This run uses the ASAP7 PDK with modified .lib files. The gates' delay, capacitance and power values were changed, so the results differ from those of the original ASAP7. The other PDK files (.lef, .gds, wire RC) are unchanged.

**src/rtl/wb_pkg.sv**
```systemverilog
// Shared types and helpers for the writeback stage.
package wb_pkg;

  localparam int WB_NUM_CH = 3;

  // Producer channel indices; also the encoding of the rotating pointer.
  typedef enum logic [1:0] {
    WB_CH_IP0 = 2'd0,
    WB_CH_IP1 = 2'd1,
    WB_CH_LSP = 2'd2
  } wb_ch_e;

  // One completed result as offered by a producer.
  typedef struct packed {
    logic [4:0]  dst;
    logic [63:0] result;
    logic [63:0] pc;
    logic        wb_en;
  } wb_xfer_t;

  // Next channel in rotating order (mod 3). Index 3 never occurs but folds to 0.
  function automatic logic [1:0] wb_ch_inc(input logic [1:0] ch);
    return (ch >= 2'd2) ? 2'd0 : ch + 2'd1;
  endfunction

endpackage

```
**src/rtl/wb_rr_arb2of3.sv**
```systemverilog
// Rotating-priority arbiter granting up to two of three requesters per cycle.
module wb_rr_arb2of3
  import wb_pkg::*;
(
  input  logic [2:0] valid,
  input  logic [1:0] rr,
  output logic [2:0] grant,
  output logic [1:0] slot0_ch,
  output logic       slot0_vld,
  output logic [1:0] slot1_ch,
  output logic       slot1_vld,
  output logic [1:0] rr_next
);

  // Walk channels from rr in rotating order, filling slot 0 then slot 1.
  always_comb begin
    logic [1:0] ch;
    // NOTE: every output gets a default first so no path leaves it unassigned (no latch).
    grant     = '0;
    slot0_ch  = '0;
    slot0_vld = 1'b0;
    slot1_ch  = '0;
    slot1_vld = 1'b0;
    rr_next   = rr;
    ch        = (rr > 2'd2) ? 2'd0 : rr;
    for (int i = 0; i < WB_NUM_CH; i++) begin
      if (valid[ch]) begin
        if (!slot0_vld) begin
          slot0_vld = 1'b1;
          slot0_ch  = ch;
          grant[ch] = 1'b1;
        end else if (!slot1_vld) begin
          slot1_vld = 1'b1;
          slot1_ch  = ch;
          grant[ch] = 1'b1;
        end
      end
      ch = wb_ch_inc(ch);
    end
    // Pointer moves past the last channel served; unchanged when nothing is granted.
    if (slot1_vld)      rr_next = wb_ch_inc(slot1_ch);
    else if (slot0_vld) rr_next = wb_ch_inc(slot0_ch);
  end

endmodule

```
**src/rtl/wb.sv**
```systemverilog
// Writeback stage: merges ip0/ip1/lsp results onto two register-file write
// ports, releases scoreboard entries and counts retired instructions.
module wb
  import wb_pkg::*;
#(
  parameter int CNT_W = 64
) (
  input  logic             clk,
  input  logic             rst,
  input  logic [4:0]       ip0_wb_dst,
  input  logic [63:0]      ip0_wb_result,
  input  logic [63:0]      ip0_wb_pc,
  input  logic             ip0_wb_wb_en,
  input  logic             ip0_wb_valid,
  output logic             ip0_wb_ready,
  input  logic [4:0]       ip1_wb_dst,
  input  logic [63:0]      ip1_wb_result,
  input  logic [63:0]      ip1_wb_pc,
  input  logic             ip1_wb_wb_en,
  input  logic             ip1_wb_valid,
  output logic             ip1_wb_ready,
  input  logic [4:0]       lsp_wb_dst,
  input  logic [63:0]      lsp_wb_result,
  input  logic [63:0]      lsp_wb_pc,
  input  logic             lsp_wb_wb_en,
  input  logic             lsp_wb_valid,
  output logic             lsp_wb_ready,
  output logic             wb_rf_wen0,
  output logic             wb_rf_wen1,
  output logic [4:0]       wb_rf_wdst0,
  output logic [4:0]       wb_rf_wdst1,
  output logic [63:0]      wb_rf_wdata0,
  output logic [63:0]      wb_rf_wdata1,
  output logic [31:0]      wb_ix_release,
  output logic [63:0]      wb_retire_pc0,
  output logic [63:0]      wb_retire_pc1,
  output logic [1:0]       wb_retire_valid,
  output logic [CNT_W-1:0] wb_instret
);

  logic [1:0] rr;
  logic [1:0] rr_next;
  logic [2:0] valid;
  logic [2:0] grant;
  logic [1:0] slot0_ch, slot1_ch;
  logic       slot0_vld, slot1_vld;
  wb_xfer_t   xfer [4];
  wb_xfer_t   s0, s1;
  logic       s0_wen, s1_wen;
  logic [31:0] release_next;

  assign valid = {lsp_wb_valid, ip1_wb_valid, ip0_wb_valid};

  wb_rr_arb2of3 u_arb (
    .valid     (valid),
    .rr        (rr),
    .grant     (grant),
    .slot0_ch  (slot0_ch),
    .slot0_vld (slot0_vld),
    .slot1_ch  (slot1_ch),
    .slot1_vld (slot1_vld),
    .rr_next   (rr_next)
  );

  // No channel is accepted while reset is held.
  assign ip0_wb_ready = grant[WB_CH_IP0] & ~rst;
  assign ip1_wb_ready = grant[WB_CH_IP1] & ~rst;
  assign lsp_wb_ready = grant[WB_CH_LSP] & ~rst;

  // Gather channel payloads and steer the granted ones into the two slots.
  always_comb begin
    xfer[WB_CH_IP0] = '{dst: ip0_wb_dst, result: ip0_wb_result, pc: ip0_wb_pc, wb_en: ip0_wb_wb_en};
    xfer[WB_CH_IP1] = '{dst: ip1_wb_dst, result: ip1_wb_result, pc: ip1_wb_pc, wb_en: ip1_wb_wb_en};
    xfer[WB_CH_LSP] = '{dst: lsp_wb_dst, result: lsp_wb_result, pc: lsp_wb_pc, wb_en: lsp_wb_wb_en};
    xfer[3]         = '0;
    s0     = slot0_vld ? xfer[slot0_ch] : '0;
    s1     = slot1_vld ? xfer[slot1_ch] : '0;
    // x0 retires but is never written or released.
    s0_wen = s0.wb_en && (s0.dst != 5'd0);
    s1_wen = s1.wb_en && (s1.dst != 5'd0);
    release_next = (s0_wen ? (32'd1 << s0.dst) : 32'd0)
                 | (s1_wen ? (32'd1 << s1.dst) : 32'd0);
  end

  // Register slot results, retire info, pointer and retired-instruction count.
  always_ff @(posedge clk) begin
    // NOTE: non-blocking assignments so every register samples pre-edge values.
    if (rst) begin
      rr              <= WB_CH_IP0;
      wb_rf_wen0      <= 1'b0;
      wb_rf_wen1      <= 1'b0;
      wb_rf_wdst0     <= '0;
      wb_rf_wdst1     <= '0;
      wb_rf_wdata0    <= '0;
      wb_rf_wdata1    <= '0;
      wb_ix_release   <= '0;
      wb_retire_pc0   <= '0;
      wb_retire_pc1   <= '0;
      wb_retire_valid <= '0;
      wb_instret      <= '0;
    end else begin
      rr              <= rr_next;
      wb_rf_wen0      <= s0_wen;
      wb_rf_wen1      <= s1_wen;
      wb_rf_wdst0     <= s0.dst;
      wb_rf_wdst1     <= s1.dst;
      wb_rf_wdata0    <= s0.result;
      wb_rf_wdata1    <= s1.result;
      wb_ix_release   <= release_next;
      wb_retire_pc0   <= s0.pc;
      wb_retire_pc1   <= s1.pc;
      wb_retire_valid <= {slot1_vld, slot0_vld};
      wb_instret      <= wb_instret + CNT_W'(slot0_vld) + CNT_W'(slot1_vld);
    end
  end

endmodule

```
**config.mk**
```make
export PLATFORM = asap7
export DESIGN_NAME = wb
export DESIGN_NICKNAME = d
export VERILOG_FILES = /design/src/rtl/wb_pkg.sv /design/src/rtl/wb_rr_arb2of3.sv /design/src/rtl/wb.sv
export SDC_FILE = /design/constraint.sdc
export NUM_CORES = 1
export LEC_CHECK = 0
export BC_NLDM_LIB_FILES = /design/modified/asap7sc7p5t_AO_RVT_FF_nldm_211120.lib /design/modified/asap7sc7p5t_INVBUF_RVT_FF_nldm_220122.lib /design/modified/asap7sc7p5t_OA_RVT_FF_nldm_211120.lib /design/modified/asap7sc7p5t_SIMPLE_RVT_FF_nldm_211120.lib /design/modified/asap7sc7p5t_SEQ_RVT_FF_nldm_220123.lib
export BUFFER_PORTS_ARGS = -buffer_cell BUFx2_ASAP7_75t_R
export CORE_ASPECT_RATIO = 0.6
export CORE_MARGIN = 1
export CORE_UTILIZATION = 45
export CORNER = BC
export DETAILED_ROUTE_END_ITERATION = 10
export PLACE_DENSITY = 0.83
export SETUP_SLACK_MARGIN = 30.0
export SYNTH_ARGS = -nofsm -noshare
export SYNTH_HDL_FRONTEND = slang
export SYNTH_SLANG_ARGS = --single-unit
```
**constraint.sdc**
```tcl
# times in ps, capacitances in fF
create_clock -name clk -period 480 [get_ports clk]
set_clock_uncertainty 10 [all_clocks]
set_input_delay 24 -clock clk [delete_from_list [all_inputs] [get_ports clk]]
set_output_delay 24 -clock clk [all_outputs]
set_load 0.5 [all_outputs]
```
**asap7_excerpts/config.mk**
```make
# Excerpt of asap7/config.mk
# The design's config.mk overrides what is set with ?=.
export DONT_USE_CELLS          = *x1p*_ASAP7* *xp*_ASAP7*
export DONT_USE_CELLS          += SDF* ICG*
export MIN_ROUTING_LAYER       ?= M2
export MIN_CLK_ROUTING_LAYER   ?= M4
export MAX_ROUTING_LAYER       ?= M7
```
**asap7_excerpts/tech.lef**
```lef
# Excerpt of asap7/lef/asap7_tech_1x_201209.lef
LAYER M1
  TYPE ROUTING ;
  DIRECTION VERTICAL ;
  PITCH 0.036 ;
  WIDTH 0.018 ;
END M1
LAYER M2
  TYPE ROUTING ;
  DIRECTION HORIZONTAL ;
  WIDTH 0.018 ;
  PITCH 0.045 0.036 ;
END M2
LAYER M3
  TYPE ROUTING ;
  DIRECTION VERTICAL ;
  PITCH 0.036 ;
  WIDTH 0.018 ;
END M3
LAYER M4
  TYPE ROUTING ;
  DIRECTION HORIZONTAL ;
  PITCH 0.048 ;
  WIDTH 0.024 ;
END M4
LAYER M5
  TYPE ROUTING ;
  DIRECTION VERTICAL ;
  PITCH 0.048 ;
  WIDTH 0.024 ;
END M5
LAYER M6
  TYPE ROUTING ;
  DIRECTION HORIZONTAL ;
  PITCH 0.064 ;
  WIDTH 0.032 ;
END M6
LAYER M7
  TYPE ROUTING ;
  DIRECTION VERTICAL ;
  PITCH 0.064 ;
  WIDTH 0.032 ;
  TYPE ROUTING ;
  DIRECTION VERTICAL ;
END M7
# Excerpt of asap7/lef/asap7sc7p5t_28_R_1x_220121a.lef
SITE asap7sc7p5t
  CLASS CORE ;
  SIZE 0.054 BY 0.270 ;
END asap7sc7p5t
```
**asap7_excerpts/setRC.tcl**
```tcl
# Excerpt of asap7/setRC.tcl
# kohm/um and fF/um, for estimates until the routed wires are extracted.
set_layer_rc -layer M2 -resistance 4.62311E-02 -capacitance 1.84542E-01
set_layer_rc -layer M3 -resistance 3.63251E-02 -capacitance 1.53955E-01
set_layer_rc -layer M4 -resistance 2.03083E-02 -capacitance 1.89434E-01
set_layer_rc -layer M5 -resistance 1.93005E-02 -capacitance 1.71593E-01
set_layer_rc -layer M6 -resistance 1.18619E-02 -capacitance 1.76146E-01
set_layer_rc -layer M7 -resistance 1.25311E-02 -capacitance 1.47030E-01
set_wire_rc -signal -resistance 3.23151E-02 -capacitance 1.73323E-01
set_wire_rc -clock -resistance 5.13971E-02 -capacitance 1.44549E-01
```
**asap7_excerpts/modified/cells.lib**
```liberty
/* modified .lib (not the original values) */
/* Excerpt of the modified library that the flow read. It holds, for a selection of cell families,
   the type with the most instances after synthesis. Some cells of the worst setup path after
   synthesis are included. Delay tables are given for some arcs of that path, cut to the rows and
   columns near its slews and loads. Of an arc's conditions, only those that set its delay on the
   path are kept. The other tables are samples, cut to their first index points. Units and nominal
   conditions, the same in each file, are given once. Everything else is left out. */
/* /design/modified/asap7sc7p5t_AO_RVT_FF_nldm_211120.lib (modified) */
library (asap7sc7p5t_AO_RVT_FF_nldm_211120) {
  delay_model : table_lookup;
  capacitive_load_unit (1,ff);
  leakage_power_unit : "1pW";
  time_unit : "1ps";
  voltage_unit : "1V";
  nom_voltage : 0.77;
  lu_table_template (delay_template_7x7_x1) {
    variable_1 : input_net_transition;
    variable_2 : total_output_net_capacitance;
  }
  cell (AO21x1_ASAP7_75t_R) {
    area : 0.08748;
    leakage_power () {
      value : 178.793;
    }
    pin (Y) {
      direction : output;
      function : "(A1 * A2) + (B)";
      timing () {
        related_pin : "A1";
        timing_sense : positive_unate;
        timing_type : combinational;
        cell_rise (delay_template_7x7_x1) {
          index_1 ("5, 10, 20");
          index_2 ("0.72, 1.44");
          values ( \
            "9.47523, 11.2232", \
            "10.1499, 11.9007", \
            "11.2669, 13.0498" \
          );
        }
      }
    }
    pin (A1) {
      direction : input;
      capacitance : 0.651008;
      rise_capacitance : 0.651008;
      fall_capacitance : 0.642177;
    }
    pin (A2) {
      direction : input;
      capacitance : 0.665882;
      rise_capacitance : 0.665882;
      fall_capacitance : 0.665701;
    }
    pin (B) {
      direction : input;
      capacitance : 0.666186;
      rise_capacitance : 0.658159;
      fall_capacitance : 0.666186;
    }
  }
}
/* /design/modified/asap7sc7p5t_INVBUF_RVT_FF_nldm_220122.lib (modified) */
library (asap7sc7p5t_INVBUF_RVT_FF_nldm_211120) {
  lu_table_template (delay_template_7x7_x1) {
    variable_1 : input_net_transition;
    variable_2 : total_output_net_capacitance;
  }
  cell (BUFx2_ASAP7_75t_R) {
    area : 0.0729;
    leakage_power () {
      value : 179.176;
    }
    pin (Y) {
      direction : output;
      function : "A";
      timing () {
        related_pin : "A";
        timing_sense : positive_unate;
        timing_type : combinational;
        cell_rise (delay_template_7x7_x1) {
          index_1 ("5, 10, 20");
          index_2 ("2.88, 5.76, 11.52");
          values ( \
            "17.7206, 22.5189, 31.5981", \
            "19.5178, 24.319, 33.3966", \
            "22.6982, 27.4873, 36.5636" \
          );
        }
      }
    }
    pin (A) {
      direction : input;
      capacitance : 0.600124;
      rise_capacitance : 0.600124;
      fall_capacitance : 0.599774;
    }
  }
  cell (INVx1_ASAP7_75t_R) {
    area : 0.04374;
    leakage_power () {
      value : 74.0388;
    }
    pin (Y) {
      direction : output;
      function : "!A";
      timing () {
        related_pin : "A";
        timing_sense : negative_unate;
        timing_type : combinational;
        cell_rise (delay_template_7x7_x1) {
          index_1 ("10, 20, 40");
          index_2 ("5.76, 11.52");
          values ( \
            "24.6291, 43.0288", \
            "28.887, 47.2283", \
            "37.3425, 55.9745" \
          );
        }
      }
    }
    pin (A) {
      direction : input;
      capacitance : 0.594833;
      rise_capacitance : 0.5948;
      fall_capacitance : 0.594833;
    }
  }
}
/* /design/modified/asap7sc7p5t_OA_RVT_FF_nldm_211120.lib (modified) */
library (asap7sc7p5t_OA_RVT_FF_nldm_211120) {
  lu_table_template (delay_template_7x7_x1) {
    variable_1 : input_net_transition;
    variable_2 : total_output_net_capacitance;
  }
  power_lut_template (power_template_7x7_x1) {
    variable_1 : input_transition_time;
    variable_2 : total_output_net_capacitance;
  }
  cell (OA211x2_ASAP7_75t_R) {
    area : 0.11664;
    leakage_power () {
      value : 149.423;
    }
    pin (Y) {
      direction : output;
      function : "(A1 * B * C) + (A2 * B * C)";
      timing () {
        related_pin : "A1";
        timing_sense : positive_unate;
        timing_type : combinational;
        cell_rise (delay_template_7x7_x1) {
          index_1 ("5, 10");
          index_2 ("1.44, 2.88");
          values ( \
            "15.1, 17.3499", \
            "16.2074, 18.3826" \
          );
        }
      }
      internal_power () {
        related_pin : "C";
        when : "(!A1 * A2 * B)";
        rise_power (power_template_7x7_x1) {
          index_1 ("5, 10");
          index_2 ("1.44, 2.88");
          values ( \
            "0.326526, 0.335062", \
            "0.323498, 0.331745" \
          );
        }
      }
    }
    pin (A1) {
      direction : input;
      capacitance : 0.519519;
      rise_capacitance : 0.515173;
      fall_capacitance : 0.519519;
    }
    pin (A2) {
      direction : input;
      capacitance : 0.547602;
      rise_capacitance : 0.547264;
      fall_capacitance : 0.547602;
    }
    pin (B) {
      direction : input;
      capacitance : 0.419536;
      rise_capacitance : 0.419536;
      fall_capacitance : 0.413079;
    }
    pin (C) {
      direction : input;
      capacitance : 0.429371;
      rise_capacitance : 0.429371;
      fall_capacitance : 0.421576;
    }
  }
}
/* /design/modified/asap7sc7p5t_SIMPLE_RVT_FF_nldm_211120.lib (modified) */
library (asap7sc7p5t_SIMPLE_RVT_FF_nldm_250407) {
  lu_table_template (delay_template_7x7) {
    variable_1 : input_net_transition;
    variable_2 : total_output_net_capacitance;
  }
  power_lut_template (power_template_7x7) {
    variable_1 : input_transition_time;
    variable_2 : total_output_net_capacitance;
  }
  cell (AND2x2_ASAP7_75t_R) {
    area : 0.08748;
    cell_leakage_power : 206.54;
    leakage_power () {
      value : 206.54;
    }
    pin (Y) {
      direction : output;
      function : "(A * B)";
      internal_power () {
        related_pin : "B";
        rise_power (power_template_7x7) {
          index_1 ("5, 10, 20");
          index_2 ("1.44, 2.88");
          values ( \
            "0.56015, 0.578855", \
            "0.55168, 0.56803", \
            "0.54102, 0.551134" \
          );
        }
      }
    }
    pin (A) {
      direction : input;
      capacitance : 0.62208;
      rise_capacitance : 0.62208;
      fall_capacitance : 0.60966;
    }
    pin (B) {
      direction : input;
      capacitance : 0.634712;
      rise_capacitance : 0.633753;
      fall_capacitance : 0.634712;
    }
  }
  cell (AND3x2_ASAP7_75t_R) {
    area : 0.10206;
    pin (Y) {
      direction : output;
      function : "(A * B * C)";
      timing () {
        related_pin : "C";
        timing_sense : positive_unate;
        timing_type : combinational;
        cell_rise (delay_template_7x7) {
          index_1 ("10, 20");
          index_2 ("1.44, 2.88, 5.76");
          values ( \
            "24.1433, 27.422, 32.8671", \
            "25.5742, 28.8546, 34.2904" \
          );
        }
      }
    }
    pin (A) {
      direction : input;
      capacitance : 0.719539;
      rise_capacitance : 0.718592;
      fall_capacitance : 0.719539;
    }
    pin (B) {
      direction : input;
      capacitance : 0.673569;
      rise_capacitance : 0.673569;
      fall_capacitance : 0.661485;
    }
    pin (C) {
      direction : input;
      capacitance : 0.71007;
      rise_capacitance : 0.71007;
      fall_capacitance : 0.697044;
    }
  }
  cell (FAx1_ASAP7_75t_R) {
    area : 0.20412;
    cell_leakage_power : 370.846;
    leakage_power () {
      value : 370.846;
    }
    pin (CON) {
      direction : output;
      function : "(!A * !B) + (!A * !CI) + (!B * !CI)";
      timing () {
        related_pin : "B";
        timing_sense : negative_unate;
        timing_type : combinational;
        when : "(A * !CI)";
        cell_fall (delay_template_7x7) {
          index_1 ("40, 80");
          index_2 ("2.88, 5.76");
          values ( \
            "38.9976, 53.6712", \
            "49.6215, 67.8544" \
          );
        }
      }
    }
    pin (SN) {
      direction : output;
      function : "(A * B * !CI) + (A * !B * CI) + (!A * B * CI) + (!A * !B * !CI)";
    }
    pin (A) {
      direction : input;
      capacitance : 2.34977;
      rise_capacitance : 2.34977;
      fall_capacitance : 2.34761;
    }
    pin (B) {
      direction : input;
      capacitance : 2.57828;
      rise_capacitance : 2.57452;
      fall_capacitance : 2.57828;
    }
    pin (CI) {
      direction : input;
      capacitance : 1.89898;
      rise_capacitance : 1.8964;
      fall_capacitance : 1.89898;
    }
  }
  cell (NAND2x1_ASAP7_75t_R) {
    area : 0.08748;
    cell_leakage_power : 110.264;
    leakage_power () {
      value : 110.264;
    }
    pin (Y) {
      direction : output;
      function : "(!A) + (!B)";
      timing () {
        related_pin : "B";
        timing_sense : negative_unate;
        timing_type : combinational;
        cell_rise (delay_template_7x7) {
          index_1 ("5, 10, 20");
          index_2 ("0.72, 1.44");
          values ( \
            "6.54109, 8.72769", \
            "8.19406, 10.4122", \
            "10.5485, 13.482" \
          );
        }
      }
    }
    pin (A) {
      direction : input;
      capacitance : 0.981872;
      rise_capacitance : 0.981872;
      fall_capacitance : 0.951232;
    }
    pin (B) {
      direction : input;
      capacitance : 0.9833;
      rise_capacitance : 0.981835;
      fall_capacitance : 0.9833;
    }
  }
  cell (NOR2x1_ASAP7_75t_R) {
    area : 0.08748;
    cell_leakage_power : 98.6267;
    leakage_power () {
      value : 98.6267;
    }
    pin (Y) {
      direction : output;
      function : "(!A * !B)";
      timing () {
        related_pin : "B";
        timing_sense : negative_unate;
        timing_type : combinational;
        cell_fall (delay_template_7x7) {
          index_1 ("10, 20");
          index_2 ("1.44, 2.88, 5.76, 11.52");
          values ( \
            "9.97955, 13.8371, 21.3179, 36.0603", \
            "12.5692, 17.1713, 24.7624, 39.5579" \
          );
        }
      }
    }
    pin (A) {
      direction : input;
      capacitance : 1.07855;
      rise_capacitance : 1.04222;
      fall_capacitance : 1.07855;
    }
    pin (B) {
      direction : input;
      capacitance : 1.09315;
      rise_capacitance : 1.09315;
      fall_capacitance : 1.09121;
    }
  }
  cell (OR3x1_ASAP7_75t_R) {
    area : 0.08748;
    cell_leakage_power : 129.596;
    leakage_power () {
      value : 129.596;
    }
    pin (Y) {
      direction : output;
      function : "(A) + (B) + (C)";
    }
    pin (A) {
      direction : input;
      capacitance : 0.581789;
      rise_capacitance : 0.581789;
      fall_capacitance : 0.580696;
    }
    pin (B) {
      direction : input;
      capacitance : 0.545736;
      rise_capacitance : 0.535299;
      fall_capacitance : 0.545736;
    }
    pin (C) {
      direction : input;
      capacitance : 0.575179;
      rise_capacitance : 0.563515;
      fall_capacitance : 0.575179;
    }
  }
  cell (OR5x1_ASAP7_75t_R) {
    area : 0.11664;
    pin (Y) {
      direction : output;
      function : "(A) + (B) + (C) + (D) + (E)";
      timing () {
        related_pin : "D";
        timing_sense : positive_unate;
        timing_type : combinational;
        cell_fall (delay_template_7x7) {
          index_1 ("5, 10, 20, 40");
          index_2 ("1.44, 2.88");
          values ( \
            "33.8483, 38.9537", \
            "34.7741, 39.8665", \
            "36.4108, 41.5003", \
            "39.2015, 44.3191" \
          );
        }
      }
    }
    pin (A) {
      direction : input;
      capacitance : 0.504933;
      rise_capacitance : 0.504933;
      fall_capacitance : 0.503238;
    }
    pin (B) {
      direction : input;
      capacitance : 0.465005;
      rise_capacitance : 0.454865;
      fall_capacitance : 0.465005;
    }
    pin (C) {
      direction : input;
      capacitance : 0.463222;
      rise_capacitance : 0.452589;
      fall_capacitance : 0.463222;
    }
    pin (D) {
      direction : input;
      capacitance : 0.463583;
      rise_capacitance : 0.452124;
      fall_capacitance : 0.463583;
    }
    pin (E) {
      direction : input;
      capacitance : 0.499868;
      rise_capacitance : 0.487679;
      fall_capacitance : 0.499868;
    }
  }
  cell (TIELOx1_ASAP7_75t_R) {
    area : 0.04374;
    cell_leakage_power : 2.89229;
    leakage_power () {
      value : 2.89229;
    }
    pin (L) {
      direction : output;
      function : "0";
    }
  }
  cell (XNOR2x2_ASAP7_75t_R) {
    area : 0.16038;
    cell_leakage_power : 378.194;
    leakage_power () {
      value : 378.194;
    }
    pin (Y) {
      direction : output;
      function : "(A * B) + (!A * !B)";
      timing () {
        related_pin : "A";
        timing_sense : non_unate;
        timing_type : combinational;
        cell_rise (delay_template_7x7) {
          index_1 ("5, 10");
          index_2 ("1.44, 2.88");
          values ( \
            "16.5882, 18.4022", \
            "17.5126, 19.3308" \
          );
        }
      }
    }
    pin (A) {
      direction : input;
      capacitance : 0.909082;
      rise_capacitance : 0.903697;
      fall_capacitance : 0.909082;
    }
    pin (B) {
      direction : input;
      capacitance : 0.852046;
      rise_capacitance : 0.852046;
      fall_capacitance : 0.771302;
    }
  }
}
/* /design/modified/asap7sc7p5t_SEQ_RVT_FF_nldm_220123.lib (modified) */
library (asap7sc7p5t_SEQ_RVT_FF_nldm_220123) {
  lu_table_template (delay_template_7x7) {
    variable_1 : input_net_transition;
    variable_2 : total_output_net_capacitance;
  }
  power_lut_template (passive_power_template_7x1) {
    variable_1 : input_transition_time;
  }
  cell (DFFHQNx1_ASAP7_75t_R) {
    area : 0.2916;
    leakage_power () {
      value : 197.414;
    }
    pin (QN) {
      direction : output;
      function : "IQN";
      timing () {
        related_pin : "CLK";
        timing_sense : non_unate;
        timing_type : rising_edge;
        cell_rise (delay_template_7x7) {
          index_1 ("5, 10, 20");
          index_2 ("0.72, 1.44, 2.88");
          values ( \
            "40.5059, 44.5034, 51.0395", \
            "42.3934, 46.3432, 52.8866", \
            "45.47, 49.47, 56.0048" \
          );
        }
      }
    }
    pin (CLK) {
      direction : input;
      capacitance : 0.401948;
      rise_capacitance : 0.398436;
      fall_capacitance : 0.401948;
      internal_power () {
        when : "(!D * !QN)";
        fall_power (passive_power_template_7x1) {
          index_1 ("5, 10, 20");
          values ( \
            "1.04381, 1.03539, 1.02789" \
          );
        }
      }
    }
    pin (D) {
      direction : input;
      capacitance : 0.478439;
      rise_capacitance : 0.478439;
      fall_capacitance : 0.476827;
    }
    ff (IQN,IQNN) {
      clocked_on : "CLK";
      next_state : "!D";
    }
  }
}
```
(results with the modified .lib)
# Cells and area after synthesis, for the excerpt's cell types
# cell_type n area_um2
set synth_cell_usage {}
lappend synth_cell_usage {AND2x2 423 37.004}
lappend synth_cell_usage {INVx1 380 16.621}
lappend synth_cell_usage {DFFHQNx1 367 107.017}
lappend synth_cell_usage {OA211x2 270 31.493}
lappend synth_cell_usage {BUFx2 167 12.174}
lappend synth_cell_usage {OR3x1 155 13.559}
lappend synth_cell_usage {AO21x1 140 12.247}
lappend synth_cell_usage {NAND2x1 38 3.324}
lappend synth_cell_usage {OR5x1 12 1.400}
lappend synth_cell_usage {XNOR2x2 8 1.283}
lappend synth_cell_usage {NOR2x1 8 0.700}
lappend synth_cell_usage {FAx1 1 0.204}
lappend synth_cell_usage {AND3x2 1 0.102}
lappend synth_cell_usage {TIELOx1 1 0.044}
lappend synth_cell_usage {{other types (29)} 367 38.098}
lappend synth_cell_usage {total 2338 275.270}

# Worst setup path after synthesis, arc by arc
# OpenSTA, ideal clock, no wires.
dict set report synth_launch {
  kind {input-to-reg}
  input_arrival_ps 24.0
}
# cell_type pins edges in_slew_ps load_fF arc_delay_ps
set synth_arcs {}
lappend synth_arcs {BUFx2 A->Y rise->rise 0.0 8.00 24.3}
lappend synth_arcs {OR2x2 B->Y rise->rise 31.0 2.99 22.3}
lappend synth_arcs {NOR2x1 B->Y rise->fall 12.6 3.65 16.7}
lappend synth_arcs {INVx1 A->Y fall->rise 27.9 7.98 39.3}
lappend synth_arcs {FAx1 B->CON rise->fall 62.5 3.01 45.7}
lappend synth_arcs {OR5x2 E->Y fall->fall 58.4 4.28 51.0}
lappend synth_arcs {OR5x1 B->Y fall->fall 21.8 1.38 33.6}
lappend synth_arcs {BUFx6f A->Y fall->fall 15.2 5.80 19.4}
lappend synth_arcs {OR3x2 A->Y fall->fall 10.0 3.25 27.2}
lappend synth_arcs {OR5x1 D->Y fall->fall 14.7 1.90 37.2}
lappend synth_arcs {OR5x1 E->Y fall->fall 17.8 1.64 37.0}
lappend synth_arcs {NAND2x1 B->Y fall->rise 16.7 0.71 9.7}
lappend synth_arcs {AND3x2 C->Y rise->rise 15.1 0.48 22.7}
dict set report synth_capture {
  arrival_ps 410.1
  required_ps 451.7
  path_slack_ps 41.5
}

(results with the modified .lib)
==> flow_metrics.env <==
export IMPL_slew_viol_final=0
export IMPL_cap_violations=0
export IMPL_path_cells="BUFx3 > INVx1 > OR4x1 > NAND2x1 > AND2x4 > BUFx6f > AND2x2 > AO21x1 > BUFx2 > OA211x2 > BUFx2"
export IMPL_rows=70
export IMPL_sw_frac_of_total_pct=22.4
export IMPL_port_buffers=774
export IMPL_final_setup_tns_ps=0
export IMPL_p_clk_share_pct=19.9
export IMPL_core_um2=602
export IMPL_hold_viol=0
export IMPL_vdd_ir_drop_worst_mv=5.43
export IMPL_hold_class="in2reg"
export IMPL_ys_types=43
export IMPL_worstHoldEndpoint="wb_rf_wdata1[2]"
export IMPL_vias=33814
export IMPL_cts_sinks=367
export IMPL_cp_required_ps=537
export IMPL_status="finished, final reports clean"
export IMPL_antenna_left=0
export IMPL_cpLargestDelayFamily="simple AND/OR/NAND/NOR gates"
export IMPL_fin_crit_sh_pct=91.9
export IMPL_post_cts_resized=0
export IMPL_post_place_ws_ps=32.8
export IMPL_num_antenna_cells=0
export IMPL_synth_most_common_cell="AND2x2"
export IMPL_reg2reg_depth=11
export IMPL_rsz0062_at_grt="no"
export IMPL_p_per_area_mw_per_mm2=8920
export IMPL_timing_final_ws_setup_ps=38.8
export IMPL_synth_warnings=1
export IMPL_p_comb_share_pct=32.4
export IMPL_busiest_layer="M2"
export IMPL_hpwl_mm=6.60
export IMPL_die_y_um=21.2
export IMPL_arrival_ps=499
export IMPL_fin_util_pct=71.0
export IMPL_synthArstFlopShare_pct=0
export IMPL_synth_common_cells="AND2x2, INVx1, DFFHQNx1"
export IMPL_syn_nets=2746
export IMPL_grt_max_degree=93
export IMPL_cpMostUsedCell="BUFx2"
export IMPL_cts_root_buf="BUFx8"
export IMPL_fin_area_um2=428
export IMPL_ys_ff_latch=367
export IMPL_ctsHoldBuffers=639
export IMPL_grt_pass1_wl_mm=14.6
export IMPL_m4_usage_pct=7.05
export IMPL_max_stage_delay_ps=47
export IMPL_cts_inserted_buffers=17
export IMPL_synth_top_area_cell="DFFHQNx1"
export IMPL_crit_type="reg2reg"
export IMPL_end_kind="flop"
export IMPL_insertion_delay_ps=84
export IMPL_dp_cells=3152
export IMPL_io_pins=776
export IMPL_die_area_um2=718
export IMPL_rr_startpoint="rr[0]"
export IMPL_worst_pin_slew_ps=221
export IMPL_cp_num_buf_inv=5
export IMPL_cts_setup_buffers=0
export IMPL_dpl_instance_area_um2=328
export IMPL_drt_iter0_drc=824
export IMPL_h_tree_depth=1
export IMPL_syn_inst=2338
export IMPL_setup_viol=0
export IMPL_seq_area_frac_synth_pct=38.9
export IMPL_max_freq_mhz=2270
export IMPL_crit_cells=11
export IMPL_critPathLaunchType="flop"
export IMPL_clk_pin_slew_ps=19
export IMPL_drive_above_1_share_pct=69.9
export IMPL_drc=0
export IMPL_synth_avg_cell_area_um2=0.118
export IMPL_leakage_nw=529
export IMPL_synthFlopType="DFFHQNx1"
export IMPL_fin_crit_ps=441
export IMPL_worstHoldStart="ip1_wb_result[2]"
export IMPL_gp_congestion=0.630
export IMPL_firstDrtPassIters=4
export IMPL_grt_pass1_vias=25732
export IMPL_final_cells=4465
export IMPL_cp_slowest_cell="AND2x4"
export IMPL_synth_top_area_share_pct=38.9
export IMPL_power_mw=3.81
export IMPL_maxSlewHeadroom_pct=31.0
export IMPL_nets=4688
export IMPL_m2_usage_pct=32.6
export IMPL_initial_core_util_pct=45.7
export IMPL_die_w_um=33.9
export IMPL_wirelength_mm=12.8
export IMPL_grtUsageTotal_pct=16.1
export IMPL_power_internal_mw=2.96
export IMPL_grt_use_m3_pct=31.7
export IMPL_wire_per_inst_um=2.86
export IMPL_timing_rr_end="wb_retire_pc1[17]"
export IMPL_syn_area_um2=275
export IMPL_grt_overflow_total=0
export IMPL_synth_area_leaders="DFFHQNx1, AND2x2, OA211x2"
export IMPL_cts_tree="done"
export IMPL_worst_path_max_fanout=57
export IMPL_clk_path_buf_depth=3
export IMPL_area_delta_synth_final_pct=55.4
export IMPL_ff2ff_setup_slack_ps=39
export IMPL_seqPwrFrac_pct=47.8
export IMPL_hold_depth=6
export IMPL_switchingPower_mw=0.854
export IMPL_fin_hold_ws_ps=1.44
export IMPL_vias_per_cell=7.57
## power by group through the flow
stage	clock network [mW]	registers, mW	logic (mW)
CTS	0.737	1.82	0.980
floorplan	0	1.87	0.546
detailed placement	0	1.87	0.802
global route	0.774	1.82	1.25
global placement	0	1.87	0.800
finish	0.758	1.82	1.23
## metal layers
| layer | routed length (um) | vias to the layer above |
|---|---|---|
| M7 | 33 | - |
| M6 | 36 | 26 |
| M5 | 1230 | 48 |
| M4 | 2310 | 1155 |
| M3 | 6030 | 4516 |
| M2 | 3110 | 16487 |
| M1 | - | 11582 |
## layout by cell type, fill, tap and decap left out, types with 14 or more instances in the layout
| cell | Yosys | final |
|---|---|---|
| BUFx2 | 167 | 2059 |
| AND2x2 | 423 | 422 |
| INVx1 | 380 | 382 |
| DFFHQNx1 | 367 | 367 |
| OA211x2 | 270 | 270 |
| OR3x1 | 155 | 155 |
| OR2x2 | 140 | 140 |
| AO21x1 | 140 | 137 |
| AND3x1 | 70 | 70 |
| NAND2x1 | 38 | 38 |
| AO32x1 | 23 | 23 |
| OAI21x1 | 22 | 22 |
| BUFx3 | 0 | 19 |
| OR4x1 | 18 | 18 |
| OA21x2 | 18 | 18 |
| BUFx16f | 0 | 14 |
## worst register-to-register path: stages (launching register included)
cell	delay (ps)
DFFHQNx1	44
BUFx3	29
INVx1	33
OR4x1	36
NAND2x1	36
AND2x4	48
BUFx6f	100
AND2x2	32
AO21x1	10
BUFx2	16
OA211x2	15
BUFx2	16
## worst max path at each step
stage | startpoint | endpoint | slack [ps]
finish | rr[0] | wb_retire_pc1[17] | 39
global route | rr[0] | wb_retire_pc1[17] | 34
CTS | wb_instret[0] | wb_instret[46] | 107
detailed placement | ip0_wb_valid | wb_instret[46] | 33
global placement | ip0_wb_valid | wb_instret[46] | 37
floorplan | ip0_wb_valid | wb_instret[46] | 42
## cell type report
class                      count  area (um^2)
clock buffer                  18         5.13
tap                          176         5.13
inverter                     380         16.6
clock inverter                10        0.685
tie                            1       0.0437
sequential                   367          107
timing repair buffer        2091          154
multi-input combinational   1422          139
fill                        2089          174
## flip-flops by register name (all words and copies together), names as in the netlist
name             cells
wb_retire_valid      2
wb_ix_release       31
rr                   2
wb_rf_wdst0          5
wb_instret          64
wb_retire_pc0       64
wb_retire_pc1       64
wb_rf_wdata1        64
wb_rf_wen0           1
wb_rf_wdata0        64
wb_rf_wdst1          5
wb_rf_wen1           1
## cells by family (layout without fill, tap and decap cells)
logic type / Yosys count / count (layout) / share of synthesized area [%]
XOR/XNOR: 11 / 11 / 0.641
AND/OR/NAND/NOR: 891 / 891 / 28.8
buffers and inverters: 548 / 2499 / 10.5
AO/OA/AOI/OAI: 518 / 518 / 21.0
other: 1 / 1 / 0.0159
flip-flops: 367 / 367 / 38.9
adder cells (fa/ha/maj): 2 / 2 / 0.122
Note: power is estimated with default switching activity, not from simulation.
